$ cat src/rtl/alu_cmd_sequencer.sv
// Stored command list initiator for the ALU/accumulator datapath.
// Issues up to DEPTH {op, a} commands over valid/ready and samples the result.
module alu_cmd_sequencer #(
  parameter int DEPTH = 8,
  parameter int AW    = 3
) (
  input  logic          CLK,
  input  logic          reset,
  input  logic          wr_en,
  input  logic [AW-1:0] wr_addr,
  input  logic [2:0]    wr_op,
  input  logic [3:0]    wr_a,
  input  logic [AW:0]   len,
  input  logic          start,
  output logic [2:0]    op_sel,
  output logic [3:0]    op_a,
  output logic          op_valid,
  input  logic          op_ready,
  input  logic [7:0]    res_in,
  output logic          busy,
  output logic          done,
  output logic [7:0]    res_last,
  output logic [AW:0]   cmd_count
);

  typedef enum logic [1:0] {
    IDLE,
    ISSUE,
    SETTLE,
    DONE
  } state_t;

  localparam logic [AW:0] DMAX = (AW+1)'(DEPTH);

  state_t        state;
  logic [2:0]    slot_op [DEPTH];
  logic [3:0]    slot_a  [DEPTH];
  logic [AW:0]   n;
  logic [AW-1:0] idx;

  logic [AW:0]   len_c;
  logic [AW-1:0] nidx;
  logic [2:0]    fwd_op;
  logic [3:0]    fwd_a;
  logic [AW:0]   cnt_nx;

  // Slot 0 is forwarded so a write in the start cycle is seen by the run.
  always_comb begin
    len_c  = (len > DMAX) ? DMAX : len;
    nidx   = idx + AW'(1);
    cnt_nx = cmd_count + (AW+1)'(1);
    fwd_op = slot_op[0];
    fwd_a  = slot_a[0];
    if (wr_en && (wr_addr == '0)) begin
      fwd_op = wr_op;
      fwd_a  = wr_a;
    end
  end

  always_ff @(posedge CLK or negedge reset) begin
    if (!reset) begin
      state     <= IDLE;
      n         <= '0;
      idx       <= '0;
      op_sel    <= '0;
      op_a      <= '0;
      op_valid  <= 1'b0;
      busy      <= 1'b0;
      done      <= 1'b0;
      res_last  <= '0;
      cmd_count <= '0;
      for (int i = 0; i < DEPTH; i++) begin
        slot_op[i] <= '0;
        slot_a[i]  <= '0;
      end
    end else begin
      done <= 1'b0;
      unique case (state)
        IDLE: begin
          if (wr_en) begin
            slot_op[wr_addr] <= wr_op;
            slot_a[wr_addr]  <= wr_a;
          end
          if (start) begin
            n         <= len_c;
            idx       <= '0;
            cmd_count <= '0;
            if (len_c == '0) begin
              state <= DONE;
            end else begin
              state    <= ISSUE;
              busy     <= 1'b1;
              op_valid <= 1'b1;
              op_sel   <= fwd_op;
              op_a     <= fwd_a;
            end
          end
        end
        ISSUE: begin
          if (op_ready) begin
            state    <= SETTLE;
            op_valid <= 1'b0;
            op_sel   <= '0;
            op_a     <= '0;
          end
        end
        SETTLE: begin
          res_last  <= res_in;
          cmd_count <= cnt_nx;
          idx       <= nidx;
          if (cnt_nx == n) begin
            state <= DONE;
            busy  <= 1'b0;
          end else begin
            state    <= ISSUE;
            op_valid <= 1'b1;
            op_sel   <= slot_op[nidx];
            op_a     <= slot_a[nidx];
          end
        end
        DONE: begin
          done  <= 1'b1;
          state <= IDLE;
        end
        default: state <= IDLE;
      endcase
    end
  end

endmodule
$ cat config.mk
export PLATFORM = ihp-sg13g2
export DESIGN_NAME = alu_cmd_sequencer
export DESIGN_NICKNAME = d
export VERILOG_FILES = /design/src/rtl/alu_cmd_sequencer.sv
export SDC_FILE = /design/constraint.sdc
export NUM_CORES = 1
export LEC_CHECK = 0
export ABC_AREA = 1
export BUFFER_PORTS_ARGS = -buffer_cell sg13g2_buf_2
export CORE_AREA = 18 18 145 148
export DETAILED_ROUTE_END_ITERATION = 16
export DIE_AREA = 0 0 163 166
export GPL_ROUTABILITY_DRIVEN = 0
export PLACE_DENSITY = 0.69
export SETUP_SLACK_MARGIN = 0.3
export SYNTH_ARGS = -nofsm -noshare
export SYNTH_HDL_FRONTEND = slang
export SYNTH_SLANG_ARGS = --single-unit
$ cat constraint.sdc
create_clock -name CLK -period 2.1 [get_ports CLK]
set_input_delay 0.42 -clock CLK [delete_from_list [all_inputs] [get_ports CLK]]
set_output_delay 0.42 -clock CLK [all_outputs]
set_load 0.05 [all_outputs]
==> run summary, run 1 <==
For this configuration, the core starts out at a cell density of 0.466. The layout cell share with drive strength beyond 1 is 0.139. The cell total after placement is 563. The total routing usage reported by global routing is 0.0764. The transition time at the pin with the least slew margin is 292 ps. The maximum fanout along the worst path is 8. At the worst endpoint, the arrival time is 1610 ps. The internal power of the cells totals 4.49 mW. The endpoint class of the critical path is a flop. In the routed design, unresolved DRC markers number 0. The count of distinct cell types in the synthesized netlist is 28.

The number of CTS-inserted buffers came out at 17. The number of buffers between clock root and the deepest sink is 2. The predominant post-synthesis flop cell is sg13g2_dfrbpq_1.

The total core area came out at 16300 sq um. The critical path is of the reg -> reg type. For this run, global-route usage on Metal3 was measured as 0.131. The share of total power consumed by net switching came out at 0.291. The worst clock skew is 4.60 ps. The total negative slack for setup checks is 0 ps. The number of max-fanout violations in the final report was 1.

49 I/O pins were placed. In the final layout, the multi-input gates occupy 2980 sq um. The finished layout holds 589 standard cells, fillers aside. The die boundary height is 166 um.

The layout-stage area growth over the synthesis result is 13.7%. The clock transition at the registers of the reported paths is 40 ps. The per-cell via count in the routed design came out at 6.04. In the final layout, flip-flops and latches occupy 4260 sq um. The placed wire-length estimate after detailed placement came out at 11500 um. The leakage component of the power is 515 nW. By area the synthesized netlist is led by sg13g2_dfrbpq_1 (56%), sg13g2_nand2_1 (15%), sg13g2_o21ai_1 (8.4%). The part of the total power dissipated in the clock network came out at 0.159. The count of yosys warnings during synthesis came out at 1. The switching power total is 1.84 mW. STA classifies the critical path startpoint as a flop. The count of inserted tapcells came out at 0. After global routing, the most crowded layer is Metal2.

Dividing the final minimum period by the clock period gives 0.665. The count of endpoints failing hold in the final timing report is 0. The routed length per instance came out at 25.0 um. The global routing Metal2 resource utilization came out at 0.179. Post-CTS repair changed the size of 0 cells. The total overflow left after global routing is 0. The clock sink count came out at 87.

Dividing the synthesized area by the synthesized cell count gives 15.6 sq um. The row count is 34. From left edge to right edge, the die measures 163 um. The share of the synthesized area in the top cell type is 0.561.

TritonCTS built the clock tree. The share of total power dissipated in combinational logic is 0.275. The register share of total power came out at 0.566. The floorplan step defined a die boundary enclosing 27100 sq um. The detail route stage leaves a number of antenna-violating nets equal to 0.

Dividing total power by cell area gives a power density of 734 nW/um^2. The count of inserted antenna diode cells is 0. The sequential element share of the synthesized area came out at 0.561. The worst IR drop on VDD came out at 0.0145 V. The number of global-route vias before repair was 3768. The critical path required time is 2310 ps. Across the run, the number of max-cap violations was 0. The number of nets at the end of the flow is 609.

The pin count of the biggest net entering global routing came out at 17. Setup repair after global routing left no endpoint under its margin. The highest attainable clock frequency came out at 716 MHz. The initial antenna violation count came out at 0. The cell area after layout came out at 8630 sq um. The CTS root buffer is sg13g2_buf_4. The number of port buffers is 48.

Setup violations remaining at the end of the flow were counted as 0. The checks that failed: max-fanout violations. The post-synthesis cell area came out at 7600 sq um. The total nets after synthesis came out at 514.

The first-pass iteration count of the detailed router is 4. The hold buffer count at CTS came out at 0. Counting every instance in the synthesized netlist gives 487. The design draws 6.34 mW. The number of H-tree levels came out at 4.

Measured against its own limit, the worst slew margin works out to 0.883. The number of filler cells placed in the layout came out at 962. The minimum clock period after layout is 1400 ps. The post-CTS setup-driven buffer insertion count is 0.

The count of state elements after synthesis is 87. The clock insertion delay at the later pin of the skew report came out at 330 ps. The run finished, with violations left.

The total wirelength of the detailed-routed design is 14700 um. The Metal4 demand-to-capacity share in global routing is 0. The first global-routing pass estimated 23600 um of wire. The biggest area consumer among synthesized cells is sg13g2_dfrbpq_1. The number of DRC violations after detailed-routing iteration 0 came out at 144.

The number of pins with negative max-slew slack in the final report is 0. The worst hold path belongs to the class in -> reg. In this run the cell area measured after placement is 8190 sq um. The total via count in the routed design is 3555.
## state kept, by name, summed over array words and instances, names as in the netlist, 3 cells and up
| name | flops |
|---|---|
| slot_op | 24 |
| op_sel | 3 |
| n | 4 |
| idx | 3 |
| op_a | 4 |
| cmd_count | 4 |
| slot_a | 32 |
| res_last | 8 |
## final cells by class
class / count / share of cell area
clock buffer: 17 / 0.0454
inverter: 40 / 0.0256
timing repair buffer: 89 / 0.0849
multi-input combinational: 347 / 0.345
sequential: 87 / 0.494
clock inverter: 9 / 0.00567
## layer usage
layer,wire length [um],vias to the layer above
Metal5,0,-
Metal3,7030,70
Metal4,314,0
Metal1,-,1867
Metal2,7390,1618
## stage by stage
| step | hold slack (ps) | worst slack [ps] | util |
|---|---|---|---|
| 2_1_floorplan | 266 | 874 | - |
| 3_3_place_gp | 274 | 715 | 0.503 |
| 3_5_place_dp | 280 | 640 | 0.503 |
| 4_1_cts | 240 | 680 | 0.530 |
| 5_1_grt | 230 | 477 | 0.530 |
| 6_report | 257 | 703 | 0.530 |
## synthesized netlist by cell type, types with 2 or more instances
cell	count
sg13g2_a21oi_1	7
sg13g2_o21ai_1	70
sg13g2_buf_1	4
sg13g2_inv_2	2
sg13g2_nand2b_1	5
sg13g2_mux2_1	8
sg13g2_nor2_1	26
sg13g2_nor2_2	7
sg13g2_buf_4	2
sg13g2_buf_2	6
sg13g2_nor2b_1	10
sg13g2_nand2_2	5
sg13g2_nand2_1	156
sg13g2_dfrbpq_1	87
sg13g2_inv_1	38
sg13g2_xnor2_1	2
sg13g2_a22oi_1	13
sg13g2_nand3_1	29
## critical path: stages, from the launching register on
cell and delay [ps]:
sg13g2_dfrbpq_1 280, sg13g2_nand2_2 90, sg13g2_nand2_1 50, sg13g2_nand2_1 70
sg13g2_nand2_1 40, sg13g2_nand2_1 50, sg13g2_nor2_1 100, sg13g2_nand3_1 210
sg13g2_buf_1 170, sg13g2_nand2_2 100, sg13g2_nand2_1 70, sg13g2_nand2_1 40
## cells by family (layout without fill, tap and decap cells)
| family | after synthesis | after routing | synth area share |
|---|---|---|---|
| AOI/OAI and AO/OA | 91 | 91 | 0.112 |
| DFF | 87 | 87 | 0.561 |
| muxes | 8 | 8 | 0.0191 |
| buffers and inverters | 53 | 155 | 0.0471 |
| xor gates and xnor gates | 3 | 3 | 0.00573 |
| and+or+nand+nor | 245 | 245 | 0.254 |
## power by group through the flow
stage                     Combinational, mW  Sequential, mW  Clock [mW]
after floorplan                        1.03            3.77           0
after global placement                 1.69            3.60           0
after detailed placement               1.74            3.61           0
after CTS                              1.74            3.59        1.03
after global routing                   1.95            3.65        1.10
final                                  1.74            3.59        1.01
## cells in the final DEF, fill, tap and decap left out
cell type	count
sg13g2_a221oi_1	1
sg13g2_nor2_1	26
sg13g2_nand2_2	5
sg13g2_nor3_2	1
sg13g2_xor2_1	1
sg13g2_nand3_1	29
sg13g2_buf_8	16
sg13g2_nor2b_2	1
sg13g2_nand2b_1	5
sg13g2_inv_1	47
sg13g2_nor2b_1	10
sg13g2_and2_1	1
sg13g2_nand4_1	1
sg13g2_buf_4	1
sg13g2_nor4_1	1
sg13g2_a22oi_1	13
sg13g2_dfrbpq_1	87
sg13g2_buf_1	41
sg13g2_mux2_1	8
sg13g2_inv_2	2
sg13g2_a21oi_1	7
sg13g2_nand2_1	156
sg13g2_o21ai_1	70
sg13g2_nor3_1	1
sg13g2_nor2_2	7
sg13g2_buf_2	48
sg13g2_and3_2	1
sg13g2_xnor2_1	2
## final timing paths
kind	slack, ps	from	cells after the start	endpoint
max	700	cmd_count[0]	11	op_a[2]
min	260	op_ready	2	state[0]
max reg2reg	700	cmd_count[0]	11	op_a[2]
min reg2reg	290	op_a[1]	2	op_a[1]
max in group asynchronous	1210	reset	3	slot_a[1]
min in group asynchronous	430	reset	2	slot_a[27]
(Power assumes the default switching activity.)
==> run 2: changes to the inputs <==
==> constraint.sdc (replaced) <==
create_clock -name CLK -period 1.4 [get_ports CLK]
set_input_delay 0.28 -clock CLK [delete_from_list [all_inputs] [get_ports CLK]]
set_output_delay 0.28 -clock CLK [all_outputs]
set_load 0.05 [all_outputs]
==> run summary, run 2 (synthesis results as in run 1) <==
The total number of cells along the worst setup path is 11 (unchanged). The sum of Metal3 wire segment lengths after detailed routing came out at 7110 um (was 7030 um). The minimum clock period after layout came out at 1180 ps (was 1400 ps). The leakage component of the power is 493 nW (was 515 nW). The number of buffers between clock root and the deepest sink is 2 (unchanged). The transition time at the pin with the least slew margin came out at 289 ps (was 292 ps). The routed length on Metal2 came out at 8260 um (was 7390 um). The die area came out at 27100 sq um (unchanged). The number of H-tree levels came to 4 (unchanged). The worst setup margin is 225 ps (was 703 ps). The class of the most critical hold timing path is in -> reg (unchanged). The critical path startpoint category is a flop (unchanged).

The number of port buffers is 48 (unchanged). The worst clock skew came to 7.47 ps (was 4.60 ps). The count of inserted tapcells came to 0 (unchanged). The total negative slack for setup checks is 0 ps (unchanged). The end of the critical path is op_valid (was op_a[2]). The amount of wire on Metal4 after detailed routing was 410 um (was 314 um). The arrival time reported for the critical path endpoint is 1400 ps (was 1610 ps). The headroom to the max-slew limit is 0.885 (was 0.883).

The cell type group with the largest total delay on the critical path is simple AND/OR/NAND/NOR gates (unchanged). The count of endpoints failing hold in the final timing report came to 0 (unchanged). The TritonCTS clock tree is done (unchanged). The routed length per instance came out at 24.9 um (was 25.0 um). The number of pins with negative max-slew slack in the final report was 0 (unchanged).

The first-pass iteration count of the detailed router came out at 4 (unchanged). Unrepaired setup endpoints after global routing: yes (was no). The category of the critical setup timing path is reg -> reg (unchanged). The I/O pin count was 49 (unchanged). The effective utilization at floorplan came to 0.466 (unchanged). The number of DRC violations after detailed-routing iteration 0 came out at 205 (was 144). The count of non-filler cells in the finished layout came out at 633 (was 589). The layout cell share with drive strength beyond 1 is 0.213 (was 0.139). The clock transition at the registers of the reported paths is 40 ps (about the same). The most frequent standard cell in the layout excluding fill and tap cells is sg13g2_nand2_1 (unchanged). The total core area is 16300 sq um (unchanged). The total routing usage reported by global routing came out at 0.0759 (was 0.0764). The highest attainable clock frequency is 851 MHz (was 716 MHz). The clock sink count is 87 (unchanged). The number of max-fanout violations in the final report is 1 (unchanged).

The first-pass GRT wire length came out at 23600 um (about the same). The cell total after placement came out at 569 (was 563). The remaining antenna violation count came out at 0 (unchanged). Top library cells by usage in the layout, fill and taps aside: sg13g2_nand2_1 (136), sg13g2_dfrbpq_1 (80), sg13g2_o21ai_1 (70) (was sg13g2_nand2_1 (156), sg13g2_dfrbpq_1 (87), sg13g2_o21ai_1 (70)).

The highest routed metal layer is Metal4 (unchanged). The max-cap check violation count came out at 0 (unchanged). The critical path required time is 1620 ps (was 2310 ps).

The flip-flop count of the largest register, all copies and words added came out at 32 (unchanged). The clock insertion delay at the later pin of the skew report came out at 340 ps (was 330 ps). The number of setup violations in the final report is 0 (unchanged). The worst-case hold slack is 101 ps (was 257 ps).

The worst IR drop on VDD came out at 0.0256 V (was 0.0145 V). The cell count of the worst reg-to-reg path came out at 11 (unchanged). The chip width came to 163 um (unchanged).

The initial antenna violation count came out at 0 (unchanged). The final clock period utilization by the worst path came out at 0.839 (was 0.665). The CTS root buffer is sg13g2_buf_4 (unchanged). Violated checks: max-fanout violations (unchanged). The top register by number of flip-flops is slot_a (unchanged). The terminus of the critical flop-to-flop path is op_valid (was op_a[2]). The longest individual stage delay on the worst path came out at 220 ps (was 280 ps). The slack of the worst reg-to-reg path is 220 ps (was 700 ps).

The number of filler cells placed in the layout came out at 913 (was 962). The pre-CTS setup slack came out at 142 ps (was 640 ps). The number of nets at the end of the flow is 653 (was 609). CP cell instances: buf_1 -> nand4_1 -> nand2_1 -> nand2_2 -> nand2_2 -> nand3_1 -> buf_2 -> nand2_2 -> buf_8 -> nand2_1 -> nand2_1 (was nand2_2 -> nand2_1 -> nand2_1 -> nand2_1 -> nand2_1 -> nor2_1 -> nand3_1 -> buf_1 -> nand2_2 -> nand2_1 -> nand2_1).

The master of the slowest instance on the critical path is sg13g2_dfrbpq_2 (was sg13g2_dfrbpq_1). The count of inserted antenna diode cells came out at 0 (unchanged). The total wirelength of the detailed-routed design was 15800 um (was 14700 um). The launch point of the worst reg-to-reg path was cmd_count[0] (unchanged). The number of CTS-inserted buffers came out at 17 (unchanged). The total DRC errors in the routed layout came out at 0 (unchanged). The row count is 34 (unchanged). The endpoint class of the critical path is a flop (unchanged).

The cell area power density was 1080 nW/um^2 (was 734 nW/um^2). The maximum fanout along the worst path came out at 7 (was 8). The pin count of the biggest net entering global routing was 17 (unchanged). The per-cell via count in the routed design is 5.99 (was 6.04).

The layout-stage area growth over the synthesis result came out at 20.9% (was 13.7%). The launching instance or port of the critical path is cmd_count[0] (unchanged). The number of buffer and inverter stages on the critical path is 3 (was 1). Outcome: finished, violations left (unchanged). The leftover overflow at the end of global routing is 0 (unchanged). The hold buffer count at CTS came out at 0 (unchanged). The number of global-route vias before repair came to 3739 (was 3768). The die boundary height is 166 um (unchanged). Largest registers: slot_a x32, slot_op x24, res_last x8 (unchanged). The total via count in the routed design came out at 3794 (was 3555). The placed wire-length estimate after detailed placement came to 11400 um (was 11500 um).
run 2: changes by cell type in the layout (fill, tap and decap cells not counted), moves of 4 or more:
| cell | before | now |
|---|---|---|
| sg13g2_buf_8 | 16 | 20 |
| sg13g2_nand2_2 | 5 | 25 |
| sg13g2_buf_1 | 41 | 64 |
| sg13g2_buf_4 | 1 | 7 |
| sg13g2_dfrbpq_1 | 87 | 80 |
| sg13g2_buf_2 | 48 | 59 |
| sg13g2_dfrbpq_2 | 0 | 7 |
| sg13g2_nand2_1 | 156 | 136 |
run 2: final cells by class:
| type | count | area [sq um] | share of cell area |
|---|---|---|---|
| repair buffers | 133 | 1180 | 0.129 |
| clock buffers | 17 | 392 | 0.0427 |
| inverters | 40 | 223 | 0.0243 |
| multi-input cells | 347 | 3060 | 0.333 |
| clock inverters | 9 | 49.0 | 0.00534 |
| flip-flops and latches | 87 | 4270 | 0.466 |
run 2: worst register-to-register path, delay by kind of cell, from the launching register on:
family                 cells  stage delay, ps
AND/OR/NAND/NOR            8             540
buffers and inverters      3             290
flip-flops                 1             220
run 2: what timing repair did:
| action | 4_1_cts | 5_1_grt |
|---|---|---|
| pin swaps | 4 | 7 |
| setup buffers | 11 | 27 |
| cloned | 0 | 0 |
| gates resized for setup | 19 | 28 |
| endpoints found under the setup margin | 46 | 59 |
run 2: worst min path at each step:
| stage | start | endpoint | slack, ps | cells after the start |
|---|---|---|---|---|
| 6_report | op_ready | state[0] | 100 | 2 |
| 2_1_floorplan | slot_a[13] | slot_a[13] | 270 | 2 |
| 3_3_place_gp | op_sel[2] | op_sel[2] | 280 | 2 |
| 3_5_place_dp | slot_a[13] | slot_a[13] | 280 | 2 |
| 5_1_grt | op_ready | state[0] | 70 | 2 |
| 4_1_cts | op_ready | state[0] | 80 | 2 |
run 2: per-stage QoR:
stage	utilization	cell area, sq um	total power [mW]
2_1_floorplan	-	7600	7.20
3_3_place_gp	0.507	8260	7.94
3_5_place_dp	0.507	8260	8.02
4_1_cts	0.543	8840	9.67
5_1_grt	0.564	9180	10.4
6_report	0.564	9180	9.88
run 2: per-layer routing:
| metal | vias to the layer above | global-route usage |
|---|---|---|
| Metal4 | 0 | 0 |
| Metal3 | 77 | 0.127 |
| Metal1 | 1947 | - |
| Metal2 | 1770 | 0.182 |
| Metal5 | - | 0 |
run 2: report_power, final:
group	internal, mW	switching (mW)
combinational	1.15	1.78
clock	0.881	0.656
sequential	4.93	0.488
==> run 3: changes to the inputs <==
--- a/config.mk
+++ b/config.mk
@@ -5,7 +5,7 @@
 export SDC_FILE = /design/constraint.sdc
 export NUM_CORES = 1
 export LEC_CHECK = 0
-export ABC_AREA = 1
+export ABC_AREA = 0
 export BUFFER_PORTS_ARGS = -buffer_cell sg13g2_buf_2
 export CORE_AREA = 18 18 145 148
 export DETAILED_ROUTE_END_ITERATION = 16
==> constraint.sdc (replaced) <==
create_clock -name CLK -period 1.1 [get_ports CLK]
set_input_delay 0.22 -clock CLK [delete_from_list [all_inputs] [get_ports CLK]]
set_output_delay 0.22 -clock CLK [all_outputs]
set_load 0.05 [all_outputs]
==> run summary, run 3 <==
The row count was 34 (unchanged). The count of endpoints failing hold in the final timing report is 0 (unchanged). The count of yosys warnings during synthesis came out at 1 (unchanged). The global routing Metal2 resource utilization is 0.193 (was 0.182).

The predominant post-synthesis flop cell was sg13g2_dfrbpq_1 (unchanged). Outcome: finished, violations left (unchanged). The placed wire-length estimate after detailed placement came out at 11000 um (was 11400 um). The transition time at the pin with the least slew margin is 305 ps (was 289 ps). The worst IR drop on VDD is 0.0221 V (was 0.0256 V). The biggest area consumer among synthesized cells is sg13g2_dfrbpq_1 (unchanged). The final clock period utilization by the worst path was 1.10 (was 0.839). The count of state elements after synthesis came out at 87 (unchanged).

The first-pass iteration count of the detailed router came out at 4 (unchanged). The number of global-route vias before repair is 3498 (was 3739). The clock sink count came out at 87 (unchanged). The number of port buffers is 48 (unchanged). The initial antenna violation count came out at 0 (unchanged). The max-cap check violation count is 0 (unchanged). The worst setup margin came out at -107 ps (was 225 ps). The total core area is 16300 sq um (unchanged). The routed length per instance came out at 29.6 um (was 24.9 um). The number of nets at the end of the flow was 532 (was 653). The post-synthesis cell area is 7580 sq um (was 7600 sq um). The total wirelength of the detailed-routed design came out at 15300 um (was 15800 um). The pin count of the biggest net entering global routing is 17 (unchanged).

The leakage component of the power is 478 nW (was 493 nW). The synthesized area per cell was 22.5 sq um (was 15.6 sq um). The count of distinct cell types in the synthesized netlist came to 28 (unchanged). The clock transition at the registers of the reported paths came out at 40 ps (about the same). The CTS root buffer is sg13g2_buf_4 (unchanged). The count of inserted tapcells was 0 (unchanged). The number of H-tree levels was 4 (unchanged). The total nets after synthesis came out at 364 (was 514). The Metal3 capacity usage during global routing is 0.120 (was 0.127).

The minimum clock period after layout was 1210 ps (was 1180 ps). The number of max-fanout violations in the final report came out at 1 (unchanged). The TritonCTS clock tree is done (unchanged). Commonest cells post-synth: sg13g2_dfrbpq_1 (87), sg13g2_mux2_1 (76), sg13g2_nand3_1 (25), sg13g2_o21ai_1 (20), sg13g2_inv_1 (12) (was sg13g2_nand2_1 (156), sg13g2_dfrbpq_1 (87), sg13g2_o21ai_1 (70), sg13g2_inv_1 (38), sg13g2_nand3_1 (29)). Synth top area cells: sg13g2_dfrbpq_1 (56%), sg13g2_mux2_1 (18%), sg13g2_mux4_1 (5.0%) (was sg13g2_dfrbpq_1 (56%), sg13g2_nand2_1 (15%), sg13g2_o21ai_1 (8.4%)). The sequential cell area in the final layout is 4310 sq um (was 4270 sq um).

The endpoint class of the critical path is a flop (unchanged). The worst clock skew came out at 3.27 ps (was 7.47 ps). The remaining antenna violation count came out at 0 (unchanged). The class of the most critical hold timing path is in -> reg (unchanged). The cell area after placement came to 8690 sq um (was 8260 sq um). The count of inserted antenna diode cells is 0 (unchanged).

The die area is 27100 sq um (unchanged). The cell area power density is 1330 nW/um^2 (was 1080 nW/um^2). The effective utilization at floorplan is 0.465 (was 0.466). The count of non-filler cells in the finished layout was 518 (was 633).

The highest attainable clock frequency was 829 MHz (was 851 MHz). The chip width is 163 um (unchanged). The flip-flop count of the largest register, all copies and words added came out at 32 (unchanged). The launch point of the worst hold path is op_ready (unchanged). Largest registers: slot_a x32, slot_op x24, res_last x8 (unchanged). The leftover overflow at the end of global routing came out at 0 (unchanged). The critical path startpoint category is a flop (unchanged). The peak-usage layer in the global routing report is Metal2 (unchanged). The number of DRC violations after detailed-routing iteration 0 came out at 211 (was 205).

The maximum fanout along the worst path came out at 7 (unchanged). The arrival time reported for the critical path endpoint was 1420 ps (was 1400 ps). The top register by number of flip-flops is slot_a (unchanged). The I/O pin count is 49 (unchanged). The number of buffers between clock root and the deepest sink came out at 2 (unchanged). The sequential element share of the synthesized area was 0.562 (was 0.561). The cell count after synthesis came out at 337 (was 487).

The amount of wire on Metal4 after detailed routing came out at 414 um (was 410 um). The most frequent standard cell in the layout excluding fill and tap cells is sg13g2_mux2_1 (was sg13g2_nand2_1). The number of pins with negative max-slew slack in the final report is 0 (unchanged).

Top library cells by usage in the layout, fill and taps aside: sg13g2_mux2_1 (76), sg13g2_buf_1 (74), sg13g2_dfrbpq_1 (61) (was sg13g2_nand2_1 (136), sg13g2_dfrbpq_1 (80), sg13g2_o21ai_1 (70)). The die boundary height came out at 166 um (unchanged). Unrepaired setup endpoints after global routing: yes (unchanged). The number of setup violations in the final report came out at 10 (was 0). The cell total after placement came out at 447 (was 569).

The number of filler cells placed in the layout was 771 (was 913). The share of the synthesized area in the top cell type came out at 0.562 (was 0.561). The clock insertion delay at the later pin of the skew report is 330 ps (was 340 ps). The critical path required time came out at 1320 ps (was 1620 ps). The layout-stage area growth over the synthesis result is 33.2% (was 20.9%). The launch point of the worst reg-to-reg path is cmd_count[2] (was cmd_count[0]). The headroom to the max-slew limit came out at 0.878 (was 0.885). The number of CTS-inserted buffers came out at 17 (unchanged). The per-cell via count in the routed design is 6.17 (was 5.99). The launching instance or port of the critical path is cmd_count[2] (was cmd_count[0]). The total routing usage reported by global routing came out at 0.0771 (was 0.0759). The first-pass GRT wire length is 23800 um (was 23600 um). Violated checks: max-fanout violations, negative setup slack (was max-fanout violations). The routed length on Metal2 is 8480 um (was 8260 um). The sum of Metal3 wire segment lengths after detailed routing came out at 6420 um (was 7110 um).

The cell area after layout is 10100 sq um (was 9180 sq um). The multi-input gate area in the final layout came out at 3180 sq um (was 3060 sq um). The hold buffer count at CTS came to 0 (unchanged). The total via count in the routed design is 3198 (was 3794). The total DRC errors in the routed layout is 0 (unchanged).

The cell with the most instances after synthesis is sg13g2_dfrbpq_1 (was sg13g2_nand2_1). The Metal4 demand-to-capacity share in global routing came out at 0.00212 (was 0). The category of the critical setup timing path is reg -> reg (unchanged). The layout cell share with drive strength beyond 1 came to 0.307 (was 0.213).
-- run 3: final cells by class --
| type | count | area share |
|---|---|---|
| Sequential cell | 87 | 0.427 |
| Multi-Input combinational cell | 222 | 0.315 |
| Timing Repair Buffer | 165 | 0.204 |
| Clock buffer | 23 | 0.0431 |
| Inverter | 12 | 0.00647 |
| Clock inverter | 9 | 0.00485 |
-- run 3: kinds of logic after synthesis --
kind of cell,count (synthesis),share of synthesized area
compound gates,43,0.0612
xor+xnor,6,0.0115
buf+inv,28,0.0263
flops,87,0.562
mux,86,0.232
simple gates,87,0.107
-- run 3: worst paths after layout --
path	end	slack, ps	cells past startpoint
max	op_a[1]	-110	6
min	state[0]	60	2
max reg2reg	op_a[1]	-110	6
min reg2reg	n[2]	310	2
max in group asynchronous	op_sel[1]	600	3
min in group asynchronous	slot_op[5]	110	1
-- run 3: timing repair --
action	CTS	global route
setup endpoints to repair	108	107
setup buffers	27	12
pin swaps	13	4
gates resized for setup	90	18
-- run 3: through the flow --
stage	power (mW)	hold WS, ps	setup TNS, ps	util	setup WS (ps)
after global placement	10.4	288	-573	0.533	-83.2
final	13.4	56.5	-883	0.620	-107
after floorplan	9.34	272	-471	-	-67.4
after CTS	13.2	40.7	-427	0.607	-63.8
after global routing	14.0	29.0	-2040	0.620	-207
after detailed placement	10.4	290	-880	0.533	-104
-- run 3: per-layer routing --
| metal | up-vias | part of all wire |
|---|---|---|
| Metal5 | - | 0 |
| Metal4 | 0 | 0.027 |
| Metal3 | 64 | 0.42 |
| Metal2 | 1475 | 0.55 |
| Metal1 | 1659 | - |
-- run 3: where the power goes --
part | internal, mW | switching, mW
sequential | 6.26 | 0.625
clock | 1.18 | 0.837
combinational | 2.65 | 1.87
total | 10.1 | 3.34
-- run 3: critical path: stages, from the launching register on --
cell	delay, ps
sg13g2_dfrbpq_2	200
sg13g2_xor2_1	140
sg13g2_nor3_1	130
sg13g2_a221oi_1	120
sg13g2_o21ai_1	200
sg13g2_buf_8	140
sg13g2_mux2_1	150
